`config.mk`:
```
export PLATFORM = asap7
export DESIGN_NAME = rep_string_sequencer
export DESIGN_NICKNAME = d
export VERILOG_FILES = /design/src/rtl/rep_string_sequencer_pkg.sv /design/src/rtl/rep_count_reg.sv /design/src/rtl/rep_string_sequencer.sv
export SDC_FILE = /design/constraint.sdc
export NUM_CORES = 1
export LEC_CHECK = 0
export BUFFER_PORTS_ARGS = -buffer_cell BUFx2_ASAP7_75t_R
export CAP_MARGIN = 10
export CELL_PAD_IN_SITES_DETAIL_PLACEMENT = 0
export CELL_PAD_IN_SITES_GLOBAL_PLACEMENT = 1
export CORE_MARGIN = 1.5
export CORE_UTILIZATION = 47
export CORNER = TC
export DETAILED_ROUTE_END_ITERATION = 8
export HOLD_SLACK_MARGIN = 8.0
export PLACE_DENSITY_LB_ADDON = 0.1
export SYNTH_ARGS = -nofsm -noshare
export SYNTH_HDL_FRONTEND = slang
export SYNTH_SLANG_ARGS = --single-unit
```
`constraint.sdc`:
```
# times in ps, capacitances in fF
create_clock -name clk -period 740 [get_ports clk]
set_input_delay 0 -clock clk [delete_from_list [all_inputs] [get_ports clk]]
set_output_delay 0 -clock clk [all_outputs]
set_load 2 [all_outputs]
```
`src/rtl/rep_string_sequencer_pkg.sv`:
```
// rtl/rep_string_sequencer_pkg.sv - state and rep-mode encodings for the string-instruction sequencer
`ifndef REP_SEQ_DEFS
`define REP_SEQ_DEFS
`define REP_NONE    2'b00
`define REP_E       2'b01
`define REP_NE      2'b10
`define ST_IDLE     3'd0
`define ST_CHECK    3'd1
`define ST_ISSUE1   3'd2
`define ST_ISSUE2   3'd3
`define ST_WAIT_ZF  3'd4
`define ST_ITER_END 3'd5
`define ST_DONE     3'd6
`endif

package rep_string_sequencer_pkg;

  typedef enum logic [2:0] {
    S_IDLE     = `ST_IDLE,
    S_CHECK    = `ST_CHECK,
    S_ISSUE1   = `ST_ISSUE1,
    S_ISSUE2   = `ST_ISSUE2,
    S_WAIT_ZF  = `ST_WAIT_ZF,
    S_ITER_END = `ST_ITER_END,
    S_DONE     = `ST_DONE
  } state_e;

  typedef enum logic [1:0] {
    REP_NONE = `REP_NONE,
    REP_E    = `REP_E,
    REP_NE   = `REP_NE
  } rep_mode_e;

  // The reserved encoding 2'b11 behaves as an unprefixed instruction.
  function automatic rep_mode_e norm_mode(input logic [1:0] m);
    case (m)
      `REP_E:  return REP_E;
      `REP_NE: return REP_NE;
      default: return REP_NONE;
    endcase
  endfunction

endpackage

```
`src/rtl/rep_count_reg.sv`:
```
// rtl/rep_count_reg.sv - loadable ECX decrementer with one/zero flags
module rep_count_reg #(
  parameter int CNT_W = 32
) (
  input  logic             clk,
  input  logic             rst,
  input  logic             load,
  input  logic [CNT_W-1:0] load_val,
  input  logic             dec,
  output logic [CNT_W-1:0] cnt,
  output logic [CNT_W-1:0] cnt_m1,
  output logic             is_one,
  output logic             is_zero
);

  logic [CNT_W-1:0] cnt_q, cnt_d;

  assign cnt_m1  = cnt_q - CNT_W'(1);
  assign is_one  = (cnt_q == CNT_W'(1));
  assign is_zero = (cnt_q == '0);
  assign cnt     = cnt_q;

  always_comb begin
    cnt_d = cnt_q;
    if (load)     cnt_d = load_val;
    else if (dec) cnt_d = cnt_m1;
  end

  always_ff @(posedge clk or posedge rst) begin
    if (rst) cnt_q <= '0;
    else     cnt_q <= cnt_d;
  end

endmodule

```
`src/rtl/rep_string_sequencer.sv`:
```
// rtl/rep_string_sequencer.sv - expands CMPS/REP string instructions into per-iteration uops for EX
// Optional REP_SEQ_PERF_CNT_EN builds a saturating completed-iteration counter on perf_iter.
module rep_string_sequencer
  import rep_string_sequencer_pkg::*;
#(
  parameter int CNT_W = 32
) (
  input  logic             clk,
  input  logic             rst,
  input  logic             de_v,
  output logic             de_ready,
  input  logic             de_is_cmps,
  input  logic [1:0]       de_rep_mode,
  input  logic [CNT_W-1:0] de_count,
  input  logic             ex_ready,
  output logic             uop_v,
  output logic             uop_cmps_first,
  output logic             uop_cmps_second,
  output logic             uop_first_of_repne,
  output logic             uop_last,
  output logic [CNT_W-1:0] uop_count,
  input  logic             wb_v,
  input  logic             wb_zf,
  input  logic             flush,
  output logic             busy,
  output logic             done,
  output logic [31:0]      perf_iter
);

  state_e           state_q, state_d;
  rep_mode_e        mode_q, mode_d;
  logic             is_cmps_q, is_cmps_d;
  logic             zf_q, zf_d;
  logic             first_q, first_d;
  logic             uop_v_q, uop_v_d;
  logic             cfirst_q, cfirst_d;
  logic             csecond_q, csecond_d;
  logic             repne_q, repne_d;
  logic             last_q, last_d;
  logic [CNT_W-1:0] ucount_q, ucount_d;
  logic             busy_q, busy_d;
  logic             done_q, done_d;
  logic             ready_q, ready_d;

  logic             cnt_load, cnt_dec, cnt_is_one, cnt_is_zero;
  logic [CNT_W-1:0] cnt, cnt_m1;
  logic             xfer, rep_active, issue1, issue2, iter_tail;

  rep_count_reg #(.CNT_W(CNT_W)) u_count (
    .clk      (clk),
    .rst      (rst),
    .load     (cnt_load),
    .load_val (de_count),
    .dec      (cnt_dec),
    .cnt      (cnt),
    .cnt_m1   (cnt_m1),
    .is_one   (cnt_is_one),
    .is_zero  (cnt_is_zero)
  );

  assign xfer       = uop_v_q && ex_ready;
  assign rep_active = (mode_q != REP_NONE);

  always_comb begin
    state_d   = state_q;
    mode_d    = mode_q;
    is_cmps_d = is_cmps_q;
    zf_d      = zf_q;
    first_d   = first_q;
    cnt_load  = 1'b0;
    cnt_dec   = 1'b0;
    if (flush && state_q != S_IDLE) begin
      state_d = S_IDLE;
    end else begin
      case (state_q)
        S_IDLE: if (de_v && ready_q) begin
          cnt_load  = 1'b1;
          is_cmps_d = de_is_cmps;
          mode_d    = norm_mode(de_rep_mode);
          first_d   = 1'b1;
          state_d   = S_CHECK;
        end
        S_CHECK: state_d = (rep_active && cnt_is_zero) ? S_DONE : S_ISSUE1;
        S_ISSUE1: if (xfer) begin
          if (is_cmps_q) begin
            state_d = S_ISSUE2;
          end else begin
            cnt_dec = rep_active;
            state_d = S_ITER_END;
          end
        end
        S_ISSUE2: if (xfer) begin
          cnt_dec = rep_active;
          state_d = rep_active ? S_WAIT_ZF : S_ITER_END;
        end
        S_WAIT_ZF: if (wb_v) begin
          zf_d    = wb_zf;
          state_d = S_ITER_END;
        end
        S_ITER_END: begin
          first_d = 1'b0;
          if (!rep_active || cnt_is_zero ||
              (is_cmps_q && mode_q == REP_E && !zf_q) ||
              (is_cmps_q && mode_q == REP_NE && zf_q))
            state_d = S_DONE;
          else
            state_d = S_ISSUE1;
        end
        S_DONE:  state_d = S_IDLE;
        default: state_d = S_IDLE;
      endcase
    end
  end

  // Outputs are registered from the next state; the count never moves while
  // entering or holding an issue state, so the current count image is exact.
  always_comb begin
    issue1    = (state_d == S_ISSUE1);
    issue2    = (state_d == S_ISSUE2);
    iter_tail = issue2 || (issue1 && !is_cmps_q);
    uop_v_d   = issue1 || issue2;
    cfirst_d  = issue1 && is_cmps_q;
    csecond_d = issue2;
    repne_d   = issue1 && (mode_q == REP_NE) && first_d;
    last_d    = iter_tail && (!rep_active || cnt_is_one);
    ucount_d  = !uop_v_d ? '0 : (iter_tail && rep_active) ? cnt_m1 : cnt;
    busy_d    = (state_d != S_IDLE);
    done_d    = (state_d == S_DONE);
    ready_d   = (state_d == S_IDLE);
  end

  always_ff @(posedge clk or posedge rst) begin
    if (rst) begin
      state_q   <= S_IDLE;
      mode_q    <= REP_NONE;
      is_cmps_q <= 1'b0;
      zf_q      <= 1'b0;
      first_q   <= 1'b0;
      uop_v_q   <= 1'b0;
      cfirst_q  <= 1'b0;
      csecond_q <= 1'b0;
      repne_q   <= 1'b0;
      last_q    <= 1'b0;
      ucount_q  <= '0;
      busy_q    <= 1'b0;
      done_q    <= 1'b0;
      ready_q   <= 1'b1;
    end else begin
      state_q   <= state_d;
      mode_q    <= mode_d;
      is_cmps_q <= is_cmps_d;
      zf_q      <= zf_d;
      first_q   <= first_d;
      uop_v_q   <= uop_v_d;
      cfirst_q  <= cfirst_d;
      csecond_q <= csecond_d;
      repne_q   <= repne_d;
      last_q    <= last_d;
      ucount_q  <= ucount_d;
      busy_q    <= busy_d;
      done_q    <= done_d;
      ready_q   <= ready_d;
    end
  end

  assign de_ready           = ready_q;
  assign uop_v              = uop_v_q;
  assign uop_cmps_first     = cfirst_q;
  assign uop_cmps_second    = csecond_q;
  assign uop_first_of_repne = repne_q;
  assign uop_last           = last_q;
  assign uop_count          = ucount_q;
  assign busy               = busy_q;
  assign done               = done_q;

`ifdef REP_SEQ_PERF_CNT_EN
  logic [31:0] perf_q, perf_d;

  always_comb begin
    perf_d = perf_q;
    if (state_q == S_ITER_END && perf_q != 32'hFFFF_FFFF) perf_d = perf_q + 32'd1;
  end

  always_ff @(posedge clk or posedge rst) begin
    if (rst) perf_q <= '0;
    else     perf_q <= perf_d;
  end

  assign perf_iter = perf_q;
`else
  assign perf_iter = '0;
`endif

endmodule

```
After elaboration in Yosys (flattened, before gate mapping):

Index checks and enable logic that the tools add are counted.

* logic and storage cells: 88
* input port bits: 42
* output and inout bits: 72
* flip-flop bits (word level): 80

* equality and inequality tests: 13
* add/sub/neg operators: 1
* bitwise logic cells: 1
* mux-type cells: 26
* reductions and logical operators: 32

Operators by type and width (number)
* 2-to-1 mux 32 bit: 4
* equality test 32 x 1 -> 1 bit (second input constant): 1
* zero test 32 bit: 1
* subtractor 32 x 1 -> 32 bit (second input constant): 1
* 2-to-1 mux 3 bit: 8
* one-hot mux 3 bit (6 select lines): 1
* logical AND 1 bit: 14
* equality test 3 x 2 -> 1 bit (second input constant): 4
* 2-to-1 mux 1 bit: 10
* equality test 3 bit (second input constant): 3
* zero test 3 bit: 2
* logical OR 1 bit: 6
* AND reduction 3 bit: 2
* nonzero test 3 bit: 2
* equality test 2 x 1 -> 1 bit (second input constant): 2
* equality test 2 bit (second input constant): 2
* one-hot mux 1 bit (2 select lines): 2
* one-hot mux 2 bit (2 select lines): 1
* nonzero test 2 bit: 2
* equality test 3 x 1 -> 1 bit (second input constant): 1
* zero test 1 bit: 3
* inverter 1 bit: 1

Depth between registers and ports, before layout:

Gate-level depths: netlist of the first run.

* depth in word-level cells: 14
* gate-level depth with buffers: 9
* gate-level depth less buffers: 6

By module:

Synthesis of the first run repeated with hierarchy kept, for this count alone.

* cell total of the unflattened synthesis: 619
* area total of the unflattened synthesis: 81.692 µm²

Modules (own cells, without submodules)
* rep_string_sequencer: area each 42.413 µm², sequential area each 18.196 µm², cells each 319, instances 1
* rep_count_reg: area each 39.279 µm², sequential area each 12.131 µm², cells each 300, instances 1

Worst setup path before layout of the first run:

OpenSTA, ideal clock, no wires.

* path type: reg-to-reg
* start point: register u_count.cnt_q[1], in the netlist u_count.cnt[1]
* end point: register u_count.cnt_q[29], in the netlist u_count.cnt[29]
* library setup time: 20.5 ps
* clock period less this slack: 336.3 ps
* path slack: 403.7 ps
* data arrival time: 315.8 ps
* path buffers: 2
* cell stages (with the launch flop): 9
* required time: 719.5 ps
* cells stage by stage: DFFASRHQNx1 AND4x1 BUFx6f AND4x1 BUFx6f AND4x2 AND3x4 XNOR2x1 AO221x2

* cells in the longest elaborated chain, start to end: 3

RTL lines
* start: declaration: line rep_count_reg.sv:16 `logic [CNT_W-1:0] cnt_q, cnt_d;`
* start signal: assignment: line rep_count_reg.sv:31 `else cnt_q <= cnt_d;`
* subtractor 32 x 1 -> 32 bit: line rep_count_reg.sv:18 `assign cnt_m1 = cnt_q - CNT_W'(1);`
* 2-to-1 mux 32 bit: line rep_count_reg.sv:26 `else if (dec) cnt_d = cnt_m1;`
* 2-to-1 mux 32 bit: line rep_count_reg.sv:25 `if (load) cnt_d = load_val;`

No other way between the ends. The select of a mux whose other input is x is not followed.
A chain may end at the register's enable or synchronous reset.

Final worst setup path of the first run:

* start point: register state_q[0]
* end point: register ucount_q[22], in the netlist uop_count[22]

* cells in the longest elaborated chain, start to end: 9
* elaborated cells between the ends (all ways): 22
* those cells by class: eq/ne (7); mux (8); reduce/logical (7)

RTL lines
* start: declaration: line rep_string_sequencer.sv:30 `state_e state_q, state_d;`
* start signal: assignment: line rep_string_sequencer.sv:149 `state_q <= state_d;`
* equality test 3 bit, or another cell as far along: line rep_string_sequencer.sv:75 `case (state_q)`
* one-hot mux 3 bit (6 select lines) or logical AND 1 bit (tied branches): line rep_string_sequencer.sv:75, rep_string_sequencer.sv:72
* 2-to-1 mux 3 bit *: line rep_string_sequencer.sv:72 `if (flush && state_q != S_IDLE) begin`
* equality test 3 x 2 -> 1 bit: line rep_string_sequencer.sv:118 `issue1 = (state_d == S_ISSUE1);`
* logical AND 1 bit: line rep_string_sequencer.sv:120 `iter_tail = issue2 || (issue1 && !is_cmps_q);`
* logical OR 1 bit: line rep_string_sequencer.sv:120
* logical AND 1 bit: line rep_string_sequencer.sv:126 `ucount_d = !uop_v_d ? '0 : (iter_tail && rep_active) ? cnt_m1 : cnt;`
* 2-to-1 mux 32 bit: line rep_string_sequencer.sv:126
* 2-to-1 mux 32 bit *: line rep_string_sequencer.sv:126
* named net ucount_d[22]: line rep_string_sequencer.sv:40 `logic [CNT_W-1:0] ucount_q, ucount_d;`
* end signal: assignment: line rep_string_sequencer.sv:159 `ucount_q <= ucount_d;`
* end: declaration: line rep_string_sequencer.sv:40

Mark *: on every way through the listed nets, which the timed path passes. The rest lies on a longest branch.

==> metrics, run 1 <==
Sw Ratio 40.27%; WL M4 155 um; Setup CP Type flip-flop to flip-flop; Synth cell types 38; Die Wd 15.16 um; DR iter-0 viols 167; max_slew headroom 34.96%; main combinational cell family by area after synthesis simple AND/OR/NAND/NOR gates; Final Skew 4.177 ps; CP peak stage delay 105 ps; CTS buffer count 9; DP Area 78.64 um2; DRT M2 WL 593 um; Die ar. 229.9 um2; postcts setup bufs 0; worst skew pair latency 65 ps; register-to-register setup slack 239 ps; total power 0.6269 mW; Layout area overhead 29.59%; Diodes inserted 0; Max Cap Viol 0; # hold bufs at CTS 127; drt wl/cell 1.812 um; Slew Limit Fails 0; GRT Residual Overflow 0; M3 WL post-DR 791 um; XOR/XNOR share of the synthesized area 3.943%; root buf cell BUFx4; Clock Power Share 14.1%; PwrDens 6959 nW/um2; WP data arrival 548 ps; Port Buffers 81; Simple-Gate Fraction of Synth Area 22.32%; Buf+Inv Stages, Crit Path 1; CTS resizes 0; core area 143.7 um2; vias in the first global route 5415; largest delay contributor family on the critical path simple AND/OR/NAND/NOR gates; Top FF cell, synth DFFASRHQNx1; antenna viol nets, final 0; fin crit period 501.4 ps; Filler cells 813; drt first pass iters 4; run status finished clean; first-pass GRT wire length 2586 um; largest net degree at the start of global routing 45; CTS sink cnt 80; die height 15.16 um; maximum fanout along the worst path 26; starting density of the core 48.38%; via count 5595; register area 30.33 um2; Placer Congestion 0.5196; # H-tree levels 3; fin crit share 67.76%; Worst VDD drop 2129 uV; Reg power frac 36.3%; Mapped Area 69.52 um2; site row count 44; crit start category flip-flop; Fin Setup TNS 0 ps; Post-Synthesis Cells 515; Critical Path Most Common Cell NAND2x1; Hold Path Class input pin to flip-flop; Clock Path Buffers 2; final wirelength 1607 um; CTS tree done; async set-or-reset flop fraction in the synthesized netlist 100.0%; Tot GR Track Use 8.674%; vias per cell 6.308; Gate power share 49.5%; Max Clk Rate 1994 MHz; YS warnings 1; CP endpoint kind flip-flop; share of cells above drive strength 1 41.80%; Critical Path, Cell by Cell NAND2x1, OR4x1, NAND2x1, OAI21x1, BUFx3, OR3x1, AND3x1; Tightest Pin Transition 208.1 ps; internal power 0.3744 mW; dpl hpwl 1109 um; share of the yosys chip area belonging to registers 43.62%; RSZ-0062 raised after global routing no; switching pwr 0.2525 mW; Yosys reg bits 80; Syn Area/Cell 0.1350 um2; post-synthesis compound-gate area fraction 18.65%; # nets final 836; drc violations 0; post-synthesis adder-cell area fraction 0%; Crit path required time 786 ps; clk slew on worst S/H paths 25 ps; final setup violation count 0; area of the multi-input gates 31.22 um2; Final Cell Area 90.09 um2; Top Ports 114; slowest CP cell OAI21x1; LEAKAGE 62.53 nW; Fin. Hold Viols 0
==> tightest hold or removal path, delay by kind of cell <==
family | cells | cell delay (ps)
AOI/OAI and AO/OA | 1 | 26
buffers and inverters | 4 | 68
==> placed cells by master, fill, tap and decap left out, drive strengths merged, types with 4 or more instances in the layout <==
cell type | synthesis | routed
BUF | 57 | 230
OR3 | 17 | 17
NOR2 | 14 | 14
INV | 79 | 80
AO221 | 10 | 10
OA211 | 18 | 18
TIEHI | 1 | 80
AND2 | 33 | 33
AND5 | 5 | 5
XNOR2 | 16 | 16
OA21 | 14 | 14
AO31 | 4 | 4
NAND2 | 24 | 24
AND3 | 46 | 46
DFFASRHQN | 80 | 80
TIELO | 1 | 32
AO21 | 34 | 34
AND4 | 15 | 15
OAI21 | 12 | 12
AOI21 | 9 | 9
OR4 | 6 | 6
OR2 | 5 | 5
==> worst paths after layout <==
check | startpoint | endpoint | cells after the start
setup / recovery | state_q[0] | uop_count[22] | 7
hold / removal | de_count[23] | u_count.cnt[23] | 5
setup reg to reg | state_q[0] | uop_count[22] | 7
hold reg to reg | first_q | first_q | 2
max in group asynchronous | rst | u_count.cnt[28] | 7
min in group asynchronous | rst | u_count.cnt[23] | 6
==> per-stage QoR <==
stage	utilization (%)	setup slack [ps]	instances	hold WS, ps
after floorplan	-	403.7	625	9.963
after global placement	54.73	252.4	740	27.36
after detailed placement	54.73	244.4	740	28.04
after CTS	62.49	243.6	883	8.114
after global routing	62.69	224.8	887	9.359
final	62.69	238.6	887	11.82
==> sequential cells by signal (all words and copies together), names as in the netlist, 2 cells and up <==
register,flops
mode_q,2
uop_count,32
u_count.cnt,32
state_q,3
==> power by group through the flow <==
stage,registers (mW),logic (mW),clock network (mW)
finish,0.228,0.310,0.0886
global route,0.232,0.328,0.0941
CTS,0.228,0.310,0.0896
detailed placement,0.231,0.275,0
global placement,0.230,0.273,0
floorplan,0.218,0.248,0
==> cell usage after synthesis, drive strengths merged, types with 3 or more instances <==
library cell | n | area, um2
OA211 | 18 | 2.100
OR2 | 5 | 0.4374
DFFASRHQN | 80 | 30.33
AO31 | 4 | 0.9331
AND2 | 33 | 2.945
NOR2 | 14 | 1.283
INV | 79 | 3.455
AO32 | 3 | 0.3499
BUF | 57 | 4.432
OAI21 | 12 | 1.400
OR5 | 3 | 0.3499
AO21 | 34 | 2.974
AO221 | 10 | 1.473
AND5 | 5 | 0.5832
AOI21 | 9 | 1.050
AND4 | 15 | 1.560
OA21 | 14 | 1.429
XNOR2 | 16 | 2.581
OR4 | 6 | 0.6124
OR3 | 17 | 1.502
NAND2 | 24 | 2.100
AND3 | 46 | 4.141
==> area by class of cell <==
class,count,area share [%]
clock buffers,15,2.023
clock inverters,1,0.08092
inverters,79,3.852
multi-input cells,297,34.65
flip-flops and latches,80,33.66
well taps,88,2.848
tie cells,112,5.438
repair buffers,215,17.45
==> per-layer routing <==
layer / share of wire (%) / global-route usage (%) / vias to the layer above
M7: 0 / 0 / -
M6: 0 / 0 / 0
M5: 4.1 / 2.759 / 0
M4: 9.6 / 3.075 / 65
M3: 49 / 17.60 / 354
M2: 37 / 18.86 / 3017
M1: - / - / 2159
==> logic make-up (layout without fill, tap and decap cells) <==
kind of cell,count (synthesis),in the layout
xor gates and xnor gates,17,17
and+or+nand+nor,168,168
AOI/OAI and AO/OA,112,112
buffers and inverters,136,310
other,2,112
DFF,80,80
Power figures use the tool's default switching activity.
==> run 2, diff against run 1 <==
--- a/config.mk
+++ b/config.mk
@@ -10,7 +10,7 @@
 export CELL_PAD_IN_SITES_DETAIL_PLACEMENT = 0
 export CELL_PAD_IN_SITES_GLOBAL_PLACEMENT = 1
 export CORE_MARGIN = 1.5
-export CORE_UTILIZATION = 47
+export CORE_UTILIZATION = 44
 export CORNER = TC
 export DETAILED_ROUTE_END_ITERATION = 8
 export HOLD_SLACK_MARGIN = 8.0
==> constraint.sdc (replaced) <==
# times in ps, capacitances in fF
create_clock -name clk -period 470 [get_ports clk]
set_input_delay 0 -clock clk [delete_from_list [all_inputs] [get_ports clk]]
set_output_delay 0 -clock clk [all_outputs]
set_load 2 [all_outputs]
==> metrics, run 2 (synthesized netlist as in run 1, its figures left out) <==
drt first pass iters 3; Worst Hold Slack 11.94 ps; maximum fanout along the worst path 10; Final Skew 4.642 ps; clk slew on worst S/H paths 25 ps; core area 155.6 um2; worst skew pair latency 65 ps; CTS buffer count 9; PwrDens 10910 nW/um2; DR iter-0 viols 128; Layout area overhead 29.70%; Tightest Pin Transition 214.9 ps; RSZ-0062 raised after global routing no; fin crit period 404.1 ps; Setup CP Type flip-flop to flip-flop; vias in the first global route 5448; largest net degree at the start of global routing 46; run status finished clean; Final Core Density 57.95%; via count 5668; Hold Path Class input pin to async pin; final setup violation count 0; crit start category flip-flop; WP data arrival 453 ps; Worst VDD drop 2640 uV; max_slew headroom 32.85%; CTS tree done; RR Startpoint u_count.cnt[1]; most frequent cells in the layout BUFx2, DFFASRHQNx1, TIEHIx1; total power 0.9834 mW; Fin Setup TNS 0 ps; dpl hpwl 1147 um; Die ar. 242.4 um2; Diodes inserted 0; Slew Limit Fails 0; Die Wd 15.57 um; Placer Congestion 0.5340; # nets final 837; # H-tree levels 3; share of cells above drive strength 1 41.80%; final wirelength 1680 um; Top Ports 114; root buf cell BUFx4; Critical R2R Capture u_count.cnt[29]; Max Clk Rate 2474 MHz; antenna viol nets, final 0; commonest non-fill, non-tap cell in the layout BUFx2; starting density of the core 44.68%; Fin. Hold Viols 0; CTS resizes 0; drc violations 0; GRT Residual Overflow 0; fin crit share 85.99%; LEAKAGE 62.55 nW; vias per cell 6.361; Tot GR Track Use 8.419%; Max Cap Viol 0; Clock Path Buffers 2; register-to-register setup slack 66 ps; reg2reg path depth 7; CP endpoint kind flip-flop; site row count 46; Port Buffers 81; CTS sink cnt 80; Crit path required time 519 ps; first-pass GRT wire length 2647 um; die height 15.57 um; drt wl/cell 1.886 um
## run 2: critical path: stages (launching register included)
cell and delay (ps):
DFFASRHQNx1 84, AND4x1 69, AND4x1 70, AND4x2 58
AND3x4 32, XNOR2x1 23, AO221x2 31, BUFx2 19
## run 2: metrics by stage
step	std cells	worst slack, ps	instance area (um2)
2_1_floorplan	625	133.7	74.33
3_3_place_gp	747	80.77	79.08
3_5_place_dp	747	75.25	79.08
4_1_cts	887	69.14	89.87
5_1_grt	891	52.40	90.16
6_report	891	65.87	90.16
## run 2: metal layers
metal  up-vias  routed length, um  global-route usage, %  share of wire (%)
M1        2160                  -                      -                  -
M4          73                156                  2.608                9.3
M5           0                 72                  3.068                4.3
M6           0                  0                      0                  0
M3         354                861                  17.87                 51
M7           -                  0                      0                  0
M2        3081                589                  17.31                 35
## run 2: worst max path at each step
stage,from,endpoint,slack (ps)
6_report,u_count.cnt[1],u_count.cnt[29],66
5_1_grt,u_count.cnt[1],uop_count[21],52
4_1_cts,u_count.cnt[1],uop_count[7],69
3_5_place_dp,u_count.cnt[1],uop_count[9],75
3_3_place_gp,u_count.cnt[1],uop_count[13],81
2_1_floorplan,u_count.cnt[1],u_count.cnt[29],134
## run 2: power breakdown
part | switching, mW | total [mW] | internal, mW
Sequential | 0.0859 | 0.356 | 0.270
Combinational | 0.248 | 0.499 | 0.252
Clock | 0.0689 | 0.128 | 0.0596
Total | 0.402 | 0.983 | 0.581
## run 2: cell type report
| type | count | area [um2] |
|---|---|---|
| tie cells | 112 | 4.899 |
| inverters | 79 | 3.470 |
| clock inverters | 2 | 0.1604 |
| flip-flops and latches | 80 | 30.33 |
| well taps | 92 | 2.683 |
| repair buffers | 216 | 15.89 |
| multi-input cells | 297 | 31.22 |
| fillers | 895 | 65.44 |
| clock buffers | 13 | 1.516 |
## run 2: timing repair
action / CTS / global route
setup buffers: 0 / 0
hold buffers: 125 / 4
hold endpoints to repair: 87 / 4
setup endpoints to repair: 0 / 0
==> run 3, diff against run 2 <==
--- a/config.mk
+++ b/config.mk
@@ -5,14 +5,14 @@
 export SDC_FILE = /design/constraint.sdc
 export NUM_CORES = 1
 export LEC_CHECK = 0
-export BUFFER_PORTS_ARGS = -buffer_cell BUFx2_ASAP7_75t_R
 export CAP_MARGIN = 10
 export CELL_PAD_IN_SITES_DETAIL_PLACEMENT = 0
 export CELL_PAD_IN_SITES_GLOBAL_PLACEMENT = 1
 export CORE_MARGIN = 1.5
-export CORE_UTILIZATION = 44
+export CORE_UTILIZATION = 50
 export CORNER = TC
 export DETAILED_ROUTE_END_ITERATION = 8
+export DONT_BUFFER_PORTS = 1
 export HOLD_SLACK_MARGIN = 8.0
 export PLACE_DENSITY_LB_ADDON = 0.1
 export SYNTH_ARGS = -nofsm -noshare
==> metrics, run 3 (synthesized netlist as in run 1, its figures left out) <==
starting density of the core 50.86%; Max Cap Viol 0; drc violations 0; GRT Residual Overflow 0; M2 usage 20.03%; max_slew headroom 32.63%; Crit path required time 528 ps; GR M3 Demand/Resource 19.43%; root buf cell BUFx4; clk slew on worst S/H paths 23 ps; run status finished clean; largest net degree at the start of global routing 49; Die ar. 218.8 um2; Setup CP Type flip-flop to flip-flop; RSZ-0062 raised after global routing no; Hold Path Class input pin to flip-flop; Tot GR Track Use 9.319%; first-pass GRT wire length 2575 um; LEAKAGE 57.37 nW; most frequent cells in the layout BUFx2, DFFASRHQNx1, TIEHIx1; Fin. Hold Viols 0; CTS buffer count 9; worst skew pair latency 64 ps; final setup violation count 0; Fin Setup TNS 0 ps; Slew Limit Fails 0; GRT Max-Usage Layer M2; Top Ports 114; WP data arrival 463 ps; fin crit period 405.1 ps; share of cells above drive strength 1 38.08%; # H-tree levels 3; CP endpoint kind flip-flop; Clock Path Buffers 2; M4 Track Usage GR 2.664%; crit start category flip-flop; Layout area overhead 24.29%; Diodes inserted 0; DRT M2 WL 583 um; core area 136.7 um2; maximum fanout along the worst path 35; Max Clk Rate 2469 MHz; via count 5565; PwrDens 11370 nW/um2; Port Buffers 0; M3 WL post-DR 824 um; CTS sink cnt 80; total power 0.9821 mW; commonest non-fill, non-tap cell in the layout BUFx2; postcts setup bufs 0; Die Wd 14.79 um; # nets final 790; Worst VDD drop 3908 uV; vias in the first global route 5155; reg2reg path depth 6; vias per cell 6.649; Filler cells 762; WL M4 165 um; Placer Congestion 0.5280; dpl hpwl 1091 um; final wirelength 1651 um; drt wl/cell 1.973 um; hold path cells 5; antenna viol nets, final 0; CTS tree done; Final Skew 4.234 ps; drt first pass iters 4; fin crit share 86.19%; die height 14.79 um; Tightest Pin Transition 215.6 ps; site row count 43; DR iter-0 viols 129
==> run 3: layer usage <==
| metal | vias to the layer above | part of all wire, % |
|---|---|---|
| M1 | 2065 | - |
| M2 | 3042 | 35 |
| M3 | 383 | 50 |
| M4 | 75 | 10 |
| M5 | 0 | 4.7 |
| M6 | 0 | 0 |
| M7 | - | 0 |
==> run 3: path summary, 6_finish.rpt <==
path                                 from              end  slack, ps
max                        u_count.cnt[1]     uop_count[9]         65
min                          de_count[28]  u_count.cnt[28]         10
max reg2reg                u_count.cnt[1]     uop_count[9]         65
min reg2reg                       first_q          first_q         71
max in group asynchronous             rst    uop_count[22]        345
min in group asynchronous             rst         de_ready         24
==> run 3: power by group <==
group / total (mW) / internal, mW / switching [mW] / leakage, nW
clock: 0.124 / 0.0598 / 0.0645 / 1.93
sequential: 0.356 / 0.270 / 0.0859 / 12.8
combinational: 0.502 / 0.254 / 0.248 / 42.6
total: 0.982 / 0.584 / 0.399 / 57.4
==> run 3: what timing repair did <==
action,in CTS,in global routing
resized for setup,0,0
hold buffers,136,28
hold endpoints to repair,96,23
==> run 3: critical path, stage by stage (launching register included) <==
cell and delay, ps:
DFFASRHQNx1 83, AND4x1 68, AND2x2 49, AND4x1 37, OR3x2 29, NOR2x2 51, OA211x2 69
==> run 3: cell type report <==
type                    instances  area [um2]  share of cell area, %
flip-flops and latches         80       30.33                  35.10
well taps                      86       2.508                  2.902
clock buffers                  14       1.589                  1.839
multi-input cells             297       31.22                  36.13
inverters                      79       3.470                  4.016
tie cells                     112       4.899                  5.670
repair buffers                169       12.39                  14.34
==> run 3: through the flow <==
stage / util (%) / std cells / setup WS, ps / area, um2 / hold WS (ps)
after floorplan: - / 625 / 133.7 / 74.33 / 9.963
after global placement: 53.31 / 659 / 84.24 / 72.86 / 10.49
after detailed placement: 53.31 / 659 / 76.48 / 72.86 / 10.92
after CTS: 61.72 / 809 / 69.86 / 84.36 / -21.25
after global routing: 63.22 / 837 / 56.19 / 86.40 / 8.769
final: 63.22 / 837 / 64.93 / 86.40 / 10.33
